$ cat config.mk
export PLATFORM = asap7
export DESIGN_NAME = seven_seg_scan_ctrl
export DESIGN_NICKNAME = d
export VERILOG_FILES = /design/src/rtl/seven_seg_scan_ctrl.sv
export SDC_FILE = /design/constraint.sdc
export NUM_CORES = 1
export LEC_CHECK = 0
export BUFFER_PORTS_ARGS = -buffer_cell BUFx3_ASAP7_75t_R
export CAP_MARGIN = 20
export CORE_ASPECT_RATIO = 1.25
export CORE_UTILIZATION = 39
export CORNER = TC
export DETAILED_ROUTE_END_ITERATION = 7
export PLACE_DENSITY_LB_ADDON = 0.25
export SETUP_SLACK_MARGIN = 20.0
export SLEW_MARGIN = 10
export SYNTH_ARGS = -nofsm -noshare
export SYNTH_HDL_FRONTEND = slang
export SYNTH_SLANG_ARGS = --single-unit
$ cat constraint.sdc
# times in ps, capacitances in fF
create_clock -name Clk -period 350 [get_ports Clk]
set_clock_uncertainty 5 [all_clocks]
set_input_delay 35 -clock Clk [delete_from_list [all_inputs] [get_ports Clk]]
set_output_delay 35 -clock Clk [all_outputs]
set_load 2 [all_outputs]
$ cat src/rtl/seven_seg_scan_ctrl.sv
// seven_seg_scan_ctrl: time-multiplexed scan controller for a multi-digit
// seven-segment display. One nibble at a time is presented on DisVal while
// the matching active-low anode is driven. Display data is double-buffered
// and only swapped at frame boundaries, so a new value never tears mid-frame.
`timescale 1ns/1ps

module seven_seg_scan_ctrl #(
    parameter int unsigned NUM_DIGITS  = 4,
    parameter int unsigned REFRESH_DIV = 50000,
    parameter int unsigned DEAD        = 4
) (
    input  logic                      Clk,
    input  logic                      Rst,
    input  logic [4*NUM_DIGITS-1:0]   DataIn,
    input  logic                      DataLoad,
    input  logic [NUM_DIGITS-1:0]     BlankMask,
    output logic [3:0]                DisVal,
    output logic [NUM_DIGITS-1:0]     AnOut,
    output logic                      FrameDone,
    output logic                      Pending
);

    localparam int unsigned DATA_W = 4 * NUM_DIGITS;
    localparam int unsigned DIV_W  = (REFRESH_DIV > 1) ? $clog2(REFRESH_DIV) : 1;
    localparam int unsigned IDX_W  = (NUM_DIGITS > 1) ? $clog2(NUM_DIGITS) : 1;

    // Scan state
    logic [DIV_W-1:0]      div;
    logic [DIV_W-1:0]      divNext;
    logic [IDX_W-1:0]      idx;
    logic [IDX_W-1:0]      idxNext;

    // Double buffer
    logic [DATA_W-1:0]     pendReg;
    logic [DATA_W-1:0]     pendRegNext;
    logic                  pendFlag;
    logic                  pendFlagNext;
    logic [DATA_W-1:0]     showReg;
    logic [DATA_W-1:0]     showRegNext;

    // Decoded events and next output values
    logic                  slotTick;
    logic                  frameEdge;
    logic [3:0]            disValNext;
    logic [NUM_DIGITS-1:0] anOutNext;

    // Slot and frame boundary detection from the current scan position
    always_comb begin
        slotTick  = (div == DIV_W'(REFRESH_DIV - 1));
        frameEdge = slotTick && (idx == IDX_W'(NUM_DIGITS - 1));
    end

    // Prescaler and digit index advance; index wraps on the frame boundary
    always_comb begin
        divNext = div + DIV_W'(1);
        idxNext = idx;
        if (slotTick) begin
            divNext = '0;
            if (frameEdge) begin
                idxNext = '0;
            end else begin
                idxNext = idx + IDX_W'(1);
            end
        end
    end

    // Buffer update: a load on the boundary bypasses the pending buffer
    always_comb begin
        pendRegNext  = pendReg;
        pendFlagNext = pendFlag;
        showRegNext  = showReg;
        if (frameEdge) begin
            if (DataLoad) begin
                showRegNext = DataIn;
            end else if (pendFlag) begin
                showRegNext = pendReg;
            end
            pendFlagNext = 1'b0;
        end else if (DataLoad) begin
            pendRegNext  = DataIn;
            pendFlagNext = 1'b1;
        end
    end

    // Digit mux and anode decode; anode stays dark during the dead period
    always_comb begin
        disValNext = '0;
        anOutNext  = '1;
        for (int i = 0; i < int'(NUM_DIGITS); i++) begin
            if (idx == IDX_W'(i)) begin
                disValNext = showReg[4*i +: 4];
                if ((div >= DIV_W'(DEAD)) && !BlankMask[i]) begin
                    anOutNext[i] = 1'b0;
                end
            end
        end
    end

    // State and registered outputs
    always_ff @(posedge Clk or posedge Rst) begin
        if (Rst) begin
            div       <= '0;
            idx       <= '0;
            pendReg   <= '0;
            pendFlag  <= 1'b0;
            showReg   <= '0;
            DisVal    <= '0;
            AnOut     <= '1;
            FrameDone <= 1'b0;
        end else begin
            div       <= divNext;
            idx       <= idxNext;
            pendReg   <= pendRegNext;
            pendFlag  <= pendFlagNext;
            showReg   <= showRegNext;
            DisVal    <= disValNext;
            AnOut     <= anOutNext;
            FrameDone <= frameEdge;
        end
    end

    // Pending mirrors the flag register directly
    assign Pending = pendFlag;

endmodule

* After elaboration in Yosys (flattened, before gate mapping)
Index checks and enable logic that the tools add are counted. Widths: inputs -> output; s select.
Storage, ports and cells: output and inout bits 10, logic and storage cells 48, bits of input ports 23, flip-flop bits (word level) 60
Operators by class: magnitude comparators 1, equal/unequal tests 4, reductions and logical operators 14, bitwise operators 1, muxes and demuxes 18, add/sub/neg operators 2
Operator list (number):
- $mux 16 | 3
- $add 16x1->16 const B | 1
- $eq 16x16->1 const B | 1
- $ge 16x3->1 const B | 1
- $mux 4 | 4
- $mux 1 | 10
- $logic_and 1x1->1 | 5
- $eq 2x2->1 const B | 2
- $logic_not 1->1 | 4
- $reduce_and 2->1 | 2
- $reduce_bool 2->1 | 2
- $add 2x1->2 const B | 1
- $eq 2x1->1 const B | 1
- $logic_not 2->1 | 1
- $mux 2 | 1
- $not 1->1 | 1

* Logic depth before layout (Yosys ltp)
Gate-level depths: netlist of the first run.
word-level depth 5, depth in mapped cells 7, depth with buffers taken out 4

* Worst setup path before layout of the first run
Ideal clock, no wire load.
path type flip-flop to flip-flop, start point reg div[0], end point reg div[13], library setup time 18.9 ps, period minus slack after synthesis 283.7 ps, setup slack 66.3 ps, data required time 326.1 ps, cell stages (with the launch flop) 6, arrival time 259.8 ps, buffers on the path 1, cells stage by stage DFFASRHQNx1 > OR4x1 > BUFx4f > OR3x1 > OR4x1 > XOR2x2
Between the ends: cells in the longest elaborated chain, start to end 2, elaborated cells on any way between the ends 3, those cells by class add/sub: 1; eq/ne: 1; mux: 1
RTL lines:
- start: declaration | line 28 | logic [DIV_W-1:0] div;
- start signal: assignment | line 111 | div <= divNext;
- $add 16x1->16 / $eq 16x16->1 (equally long branches) | line 55, 49
- $mux 16 (*) | line 57 | if (slotTick) begin
- named net divNext[13] | line 29 | logic [DIV_W-1:0] divNext;
The timed path passes the listed nets; every way through them passes the cells marked *. A chain may end at the register's enable or synchronous reset.

* Worst setup path after layout of the first run
Ends and elaborated chain as after synthesis.

==> results of run 1 <==
## how the worst max path moves through the flow
stage                       from       to  slack [ps]
final                     div[0]  div[13]          43
after global routing      div[0]  div[13]          38
after CTS                 div[0]  div[13]          43
after detailed placement  div[0]  div[13]          48
after global placement    div[0]  div[13]          52
after floorplan           div[0]  div[13]          66
## placed cells by master (no fill, tap or decap), drive strengths merged
cell       netlist  routed
AND4             6       6
AND5             2       2
OAI22           16      16
OR5              1       1
BUF             16      75
OAI21            7       7
OA21            16      16
NAND3            2       2
NOR3             1       1
OA211            5       5
TIEHI            1      60
OR3              5       5
OR4              9       9
NOR2            19      19
AO21             6       6
AND3             4       4
AOI22           15      15
XNOR2            2       2
AOI21            1       1
OR2              7       7
INV             23      24
AO22             1       1
DFFASRHQN       60      60
XOR2             7       7
NAND2           22      22
AND2             7       7
OA22             1       1
## state kept, by name, summed over array words and instances (netlist names)
name,flops
AnOut,4
DisVal,4
FrameDone,1
Pending,1
div,16
idx,2
pendReg,16
showReg,16
## power by group through the flow
stage / clock network [mW] / logic, mW / registers, mW
6_report: 0.186 / 0.0423 / 0.164
3_3_place_gp: 0 / 0.0383 / 0.169
2_1_floorplan: 0 / 0.0293 / 0.169
5_1_grt: 0.196 / 0.0448 / 0.164
4_1_cts: 0.188 / 0.0422 / 0.164
3_5_place_dp: 0 / 0.0384 / 0.169
## metal layers
layer  wire [um]  global-route usage  vias up
M2           314              0.1396     1617
M4            50             0.01743       23
M5            30             0.03375        0
M3           383              0.1212      126
M7             0                   0        -
M6             0                   0        0
M1             -                   -     1074
## cells in the mapped netlist, drive strengths merged, types with 7 or more instances
| master | instances | area, um^2 |
|---|---|---|
| DFFASRHQN | 60 | 22.74 |
| INV | 23 | 1.006 |
| NAND2 | 22 | 1.925 |
| NOR2 | 19 | 1.720 |
| BUF | 16 | 1.939 |
| OA21 | 16 | 1.633 |
| OAI22 | 16 | 2.333 |
| AOI22 | 15 | 2.187 |
| OR4 | 9 | 0.9331 |
| AND2 | 7 | 0.6124 |
| OAI21 | 7 | 0.8165 |
| OR2 | 7 | 0.6124 |
| XOR2 | 7 | 1.123 |
## per-stage QoR
step | util | cells | hold slack, ps | total power, mW | worst slack (ps)
floorplan | - | 321 | 39.21 | 0.1981 | 66.30
global placement | 0.4618 | 431 | 51.33 | 0.2070 | 51.60
detailed placement | 0.4618 | 431 | 51.92 | 0.2072 | 47.75
CTS | 0.4943 | 466 | 2.206 | 0.3944 | 43.37
global route | 0.4949 | 467 | 1.834 | 0.4054 | 37.96
finish | 0.4949 | 467 | 7.504 | 0.3923 | 42.70
## timing repair
| action | in CTS | in global routing |
|---|---|---|
| hold endpoints to repair | 43 | 1 |
| setup endpoints to repair | 0 | 0 |
| hold buffers | 19 | 1 |
## final cells by class
type                            instances  area share
Sequential cell                        60      0.4213
Tie cell                               60     0.04861
Clock buffer                           15     0.03862
Inverter                               23     0.01890
Timing Repair Buffer                   60     0.09182
Multi-Input combinational cell        162      0.3330
Tap cell                               86     0.04645
Clock inverter                          1    0.001350
## cells by family after synthesis
group,synth area share
buffers and inverters,0.06738
and+or+nand+nor,0.1845
DFF,0.5203
other,0.001001
AOI/OAI and AO/OA,0.1938
xor gates and xnor gates,0.03302
## worst min-delay path, stage by stage
cell	delay, ps
BUFx3_ASAP7_75t_R	14
AND2x2_ASAP7_75t_R	20
NOR2x1_ASAP7_75t_R	10
OAI22x1_ASAP7_75t_R	10
==> reports/results.txt, run 1 <==
The logs give 1 for the count of warnings emitted by yosys and 0.2926 mW for the internal cell power. TritonCTS built the clock tree. The tool flagged a number of max-cap violations equal to 0. The first global-routing pass estimated 1.282 mm of wire.

Along the worst path, the maximum fanout reaches 7. For the iteration-0 DRC count of the detailed router, the log shows 59. For this design the top-level I/O count stands at 33.

The clock root buffer is BUFx4_ASAP7_75t_R. For the critical path data required time, the log shows 388 ps. At the pin with the least slew margin, the transition time is 136.8 ps. STA classifies the critical path endpoint as a flip-flop. The signal on the critical path passes through OR4x1 -> OR3x1 -> OR4x1 -> XOR2x2. The clock reaches the later pin of the worst-skew pair after 61 ps.

The share of post-route cells with drive strength above 1 was 0.3307; the number of CTS-inserted buffers was 9. The proportion of power drawn by flip-flops and latches was 0.419; the initial core utilization was 0.4007. The routed length per placed instance was 1.668 um; the floorplan die height was 13.84 um. The run gives 2 as the worst-case clock buffer depth. The number of flip-flops and latches in the synthesized netlist works out to 60.

The endpoint of the worst register-to-register path is div[13]. With fillers left out, the area of the finished cells amounts to 53.99 um^2. Post-CTS timing repair inserted 0 buffers for setup. For this run, the slowest stage of the critical path takes 79 ps.

The count of buffers added on input and output ports is 32. CTS built an H-tree with a depth of 3. STA classifies the critical path startpoint as a flip-flop.

The die area is 158.7 um^2, and the number of distinct standard cells referenced by the synthesized netlist is 34. Detailed placement ended at an HPWL of 535.5 um. From synthesis to final layout, the design area changed by 23.52%. In this run, post-CTS repair resized a total of 0 instances. Cell count along the critical path: 4. Summing all multi-input logic gate instances after layout gives 17.98 um^2. The most used flip-flop cell after synthesis is DFFASRHQNx1_ASAP7_75t_R.

The tools report the share of power burned in the clock network as 0.473. The first-pass detailed-route iteration total was 2. The run gives 0 as the residual DRC count. The sequential area share after synthesis was 0.5203.

The total via count in the routed design is 2840, and the width of the die is 11.47 um. Antenna diode instance count: 0. Along the worst hold path, the cell count comes to 4. In this run the critical register-to-register path is launched from div[0]. Among all stages on the critical path, the largest delay is contributed by DFFASRHQNx1_ASAP7_75t_R.

Time the worst path needs with I/O delays and setup: 307.3 ps. In this design, the largest share of critical-path delay is due to simple AND/OR/NAND/NOR gates. The worst hold path belongs to the class primary input to flip-flop. The library cell appearing most often on the critical path is OR4x1_ASAP7_75t_R. Critical setup path kind: flip-flop to flip-flop. The combined buffer and inverter count along the critical path came out at 0.

Number of standard-cell rows in the floorplan: 43. In this run the mean area of a mapped cell was 0.1668 um^2. Routability-driven placement finished with a final weighted congestion of 0.5132. The filler cells instantiated in the layout total 567. The async set or reset register ratio after synthesis is 1.000. Final sum of negative setup slack: 0 ps. The tools report the antenna violation net count after detailed routing as 0. The maximum number of pins on one net before global-route repair is 32. Total track usage: 0.06322. The switching portion of total power works out to 0.2541. Post-route clock period utilization: 0.8780.

Setup repair after global routing left no endpoint under its margin. The total wire length after detailed routing was 779 um; the combinational share of power was 0.108. The clock net in this run drives a total of 60 sinks. For this design the total switching power over the nets is 0.09970 mW. The synthesized netlist occupies a cell area of 43.71 um^2.

Clock input transition at the sequential cells of the worst setup and hold paths: 21 ps. For this run the aggregate overflow at the end of global routing stands at 0. The logs give 0 for the number of pins with negative max-slew slack in the final report and 262 for the count of mapped cells out of synthesis.

The leakage component of the power was 41.05 nW. The tools report the cell area after placement as 50.37 um^2. The number of cells on the worst reg-to-reg path works out to 4. Final layout net count: 399.

The flow ran to the end, and the final reports show no timing, DRC or antenna violations. The core region is 109.1 um^2. The path with the worst hold slack has its endpoint at showReg[13]. Final hold violation count: 0. Based on the critical path, the design can be clocked at up to 3254 MHz. Across the whole layout, storage elements account for 22.74 um^2.

The detail-routed via count per cell was 6.081. The launch instance of the worst min-delay path is DataIn[13]. Data arrives at the worst endpoint at 346 ps.

The via count of the first global-routing pass is 2694, and the worst vdd rail ir drop is 2.742 mV. The number of failing setup endpoints in the final timing report is 0, and the power per unit of standard cell area is 7266 nW/um^2. The logs give 0.5726 for the relative max-transition margin and 43 ps for the slack of the worst reg-to-reg path.
No activity file was read; power rests on OpenSTA's default activity.
==> run 2, diff against run 1 <==
- SETUP_SLACK_MARGIN: 20.0 -> 50.0
==> run 2 against run 1 <==
- non-clock buffer count up 1
- total power is essentially flat
- final cell count rose by 0.21%
- count of clock-buffer cells in the layout did not move
- setup slack better by 14 ps
- die area unchanged
- wire length shrank 0.26%
- largest power group unchanged
==> reports/results.txt, run 2 (synthesis gave the netlist of run 1 again) <==
The flow ran to the end, and the final reports show no timing, DRC or antenna violations. The worst-case IR drop observed on VDD is 2.666 mV. The routed design has 777 um of wire. The clock tree synthesis step divided the H-tree into 3 levels. The first detailed-routing pass took 2 iterations. The time the worst path needs with I/O delays and setup was 293.5 ps; the final standard cell utilization of the core was 0.4960. The number of cells on the worst hold path was 4. The number of cells on the worst reg-to-reg path is 4.

The total track usage came out at 0.06331. The later pin in the worst-skew pair is clocked with a latency of 61 ps. In this run the top signal layer used is M5. In the final routing, the length of wire on M2 measures 314 um. The logs give 3407 MHz for the highest attainable clock frequency and 62 for the iteration-0 DRC count of the detailed router. The post-route clock period utilization came out at 0.8386. Setup repair after global routing left no endpoint under its margin. In the detailed route, the total length drawn on M3 is 381 um. Final weighted congestion in routability-driven placement: 0.5132. The critical setup path kind was flip-flop to flip-flop. The share of post-route cells with drive strength above 1 came out at 0.3377.

Via count of the first global-routing pass: 2701. The first-pass GRT wire length came out at 1.284 mm. Entering global routing, the biggest net connects 32 pins. After detailed routing, the average wire length per cell comes to 1.660 um. 0 antenna diodes ended up in the layout.

After the flow finishes, the layout carries non-filler instances totaling 468. TritonCTS built the clock tree. STA puts the critical path data required time at 388 ps. The tools report the core footprint as 109.1 um^2. In the routed design, unresolved DRC markers number 0.

The clock passes through at most 2 buffers. During I/O placement, the number of pins put on the boundary was 33. The initial core utilization is 0.4007, and the highest fanout seen on the critical path is 7. The number of pins with negative max-slew slack in the final report was 0. TritonCTS created 9 clock buffers.

The total number of clock tree sinks was 60. Leaving out fill and tap cells, the most frequent cells in the layout are DFFASRHQNx1_ASAP7_75t_R (60), TIEHIx1_ASAP7_75t_R (60), BUFx3_ASAP7_75t_R (41). Reported max-cap violation count: 0. Once placement completed, the tool counted placed cells totaling 431.

The final sum of negative setup slack was 0 ps. The tools report the final hold violation count as 0. The tools report the total via count in the routed design as 2843.

The detail route stage leaves a number of antenna-violating nets equal to 0. STA classifies the critical path endpoint as a flip-flop. The die covers 158.7 um^2. The floorplan die height is 13.84 um.

After clock tree synthesis, the clock-pin slew on the worst setup and hold paths is 20 ps. Length of routed M4 wiring: 50 um. Setup violations remaining at the end of the flow were counted as 0. The tools report the endpoint arrival time on the critical path as 332 ps. Power spread over the standard cell area amounts to 7250 nW/um^2. The largest registers in the layout are div x16, pendReg x16, showReg x16. Clock tree synthesis selected as its root buffer the cell BUFx4_ASAP7_75t_R. The total power of the final layout is 0.3923 mW, and the width of the die is 11.47 um. The leakage component of the power came out at 41.35 nW. Number of buffers added on ports: 32.

The tools report the final layout net count as 400. After legalization and detailed placement, the total HPWL measured 535.5 um. The overall overflow remaining after global route came out at 0.

Compared with the post-synthesis result, the final layout area differs by 23.78%. For the pin with the worst max-slew slack, the measured transition is 136.8 ps. The detail-routed via count per cell works out to 6.075. The tools report the type of element launching the critical path as a flip-flop. The relative max-transition margin is 0.5725. The path class of the tightest hold or removal check is primary input to flip-flop.

The logs give 7.606 ps for the tightest hold margin and 43 for the number of standard-cell rows in the floorplan.
==> run 2: what timing repair did <==
action / 4_1_cts / 5_1_grt
setup buffers: 1 / 0
cloned: 0 / 0
gates resized for setup: 1 / 1
endpoints found under the hold margin: 43 / 1
endpoints found under the setup margin: 2 / 1
hold buffers: 19 / 1
==> run 2: report_power, final <==
part / internal [mW] / total [mW] / switching [mW]
Sequential: 0.161 / 0.164 / 0.00361
Combinational: 0.0183 / 0.0423 / 0.0240
Clock: 0.114 / 0.186 / 0.0721
==> run 2: path summary, 6_finish.rpt <==
path	from	end	slack (ps)
max reg2reg	div[1]	div[13]	56
max in group asynchronous	Rst	showReg[9]	218
max	div[1]	div[13]	56
min	DataIn[13]	showReg[13]	8
min reg2reg	pendReg[8]	pendReg[8]	51
min in group asynchronous	Rst	idx[0]	14
==> run 2: worst max-delay path, stage by stage (launching register included) <==
cell and delay [ps]:
DFFASRHQNx1_ASAP7_75t_R 75, OR4x2_ASAP7_75t_R 66, OR3x2_ASAP7_75t_R 51, OR4x1_ASAP7_75t_R 43, XOR2x2_ASAP7_75t_R 35
==> run 2: metrics by stage <==
stage               setup slack [ps]  instance area, um^2
floorplan                      66.30                46.29
global placement               51.60                50.37
detailed placement             47.75                50.37
CTS                            54.08                54.02
global route                   51.48                54.11
finish                         56.49                54.11
==> run 2: layout make-up <==
type / instances / area, um^2
Inverter: 23 / 1.021
Sequential cell: 60 / 22.74
Clock buffer: 15 / 2.085
Fill cell: 567 / 54.98
Tap cell: 86 / 2.508
Multi-Input combinational cell: 162 / 18.01
Clock inverter: 1 / 0.07290
Tie cell: 60 / 2.624
Timing Repair Buffer: 61 / 5.045
==> run 2: metal layers <==
metal	global-route usage	vias up
M1	-	1076
M2	0.1398	1615
M3	0.1214	129
M4	0.01743	23
M5	0.03375	0
M6	0	0
M7	0	-
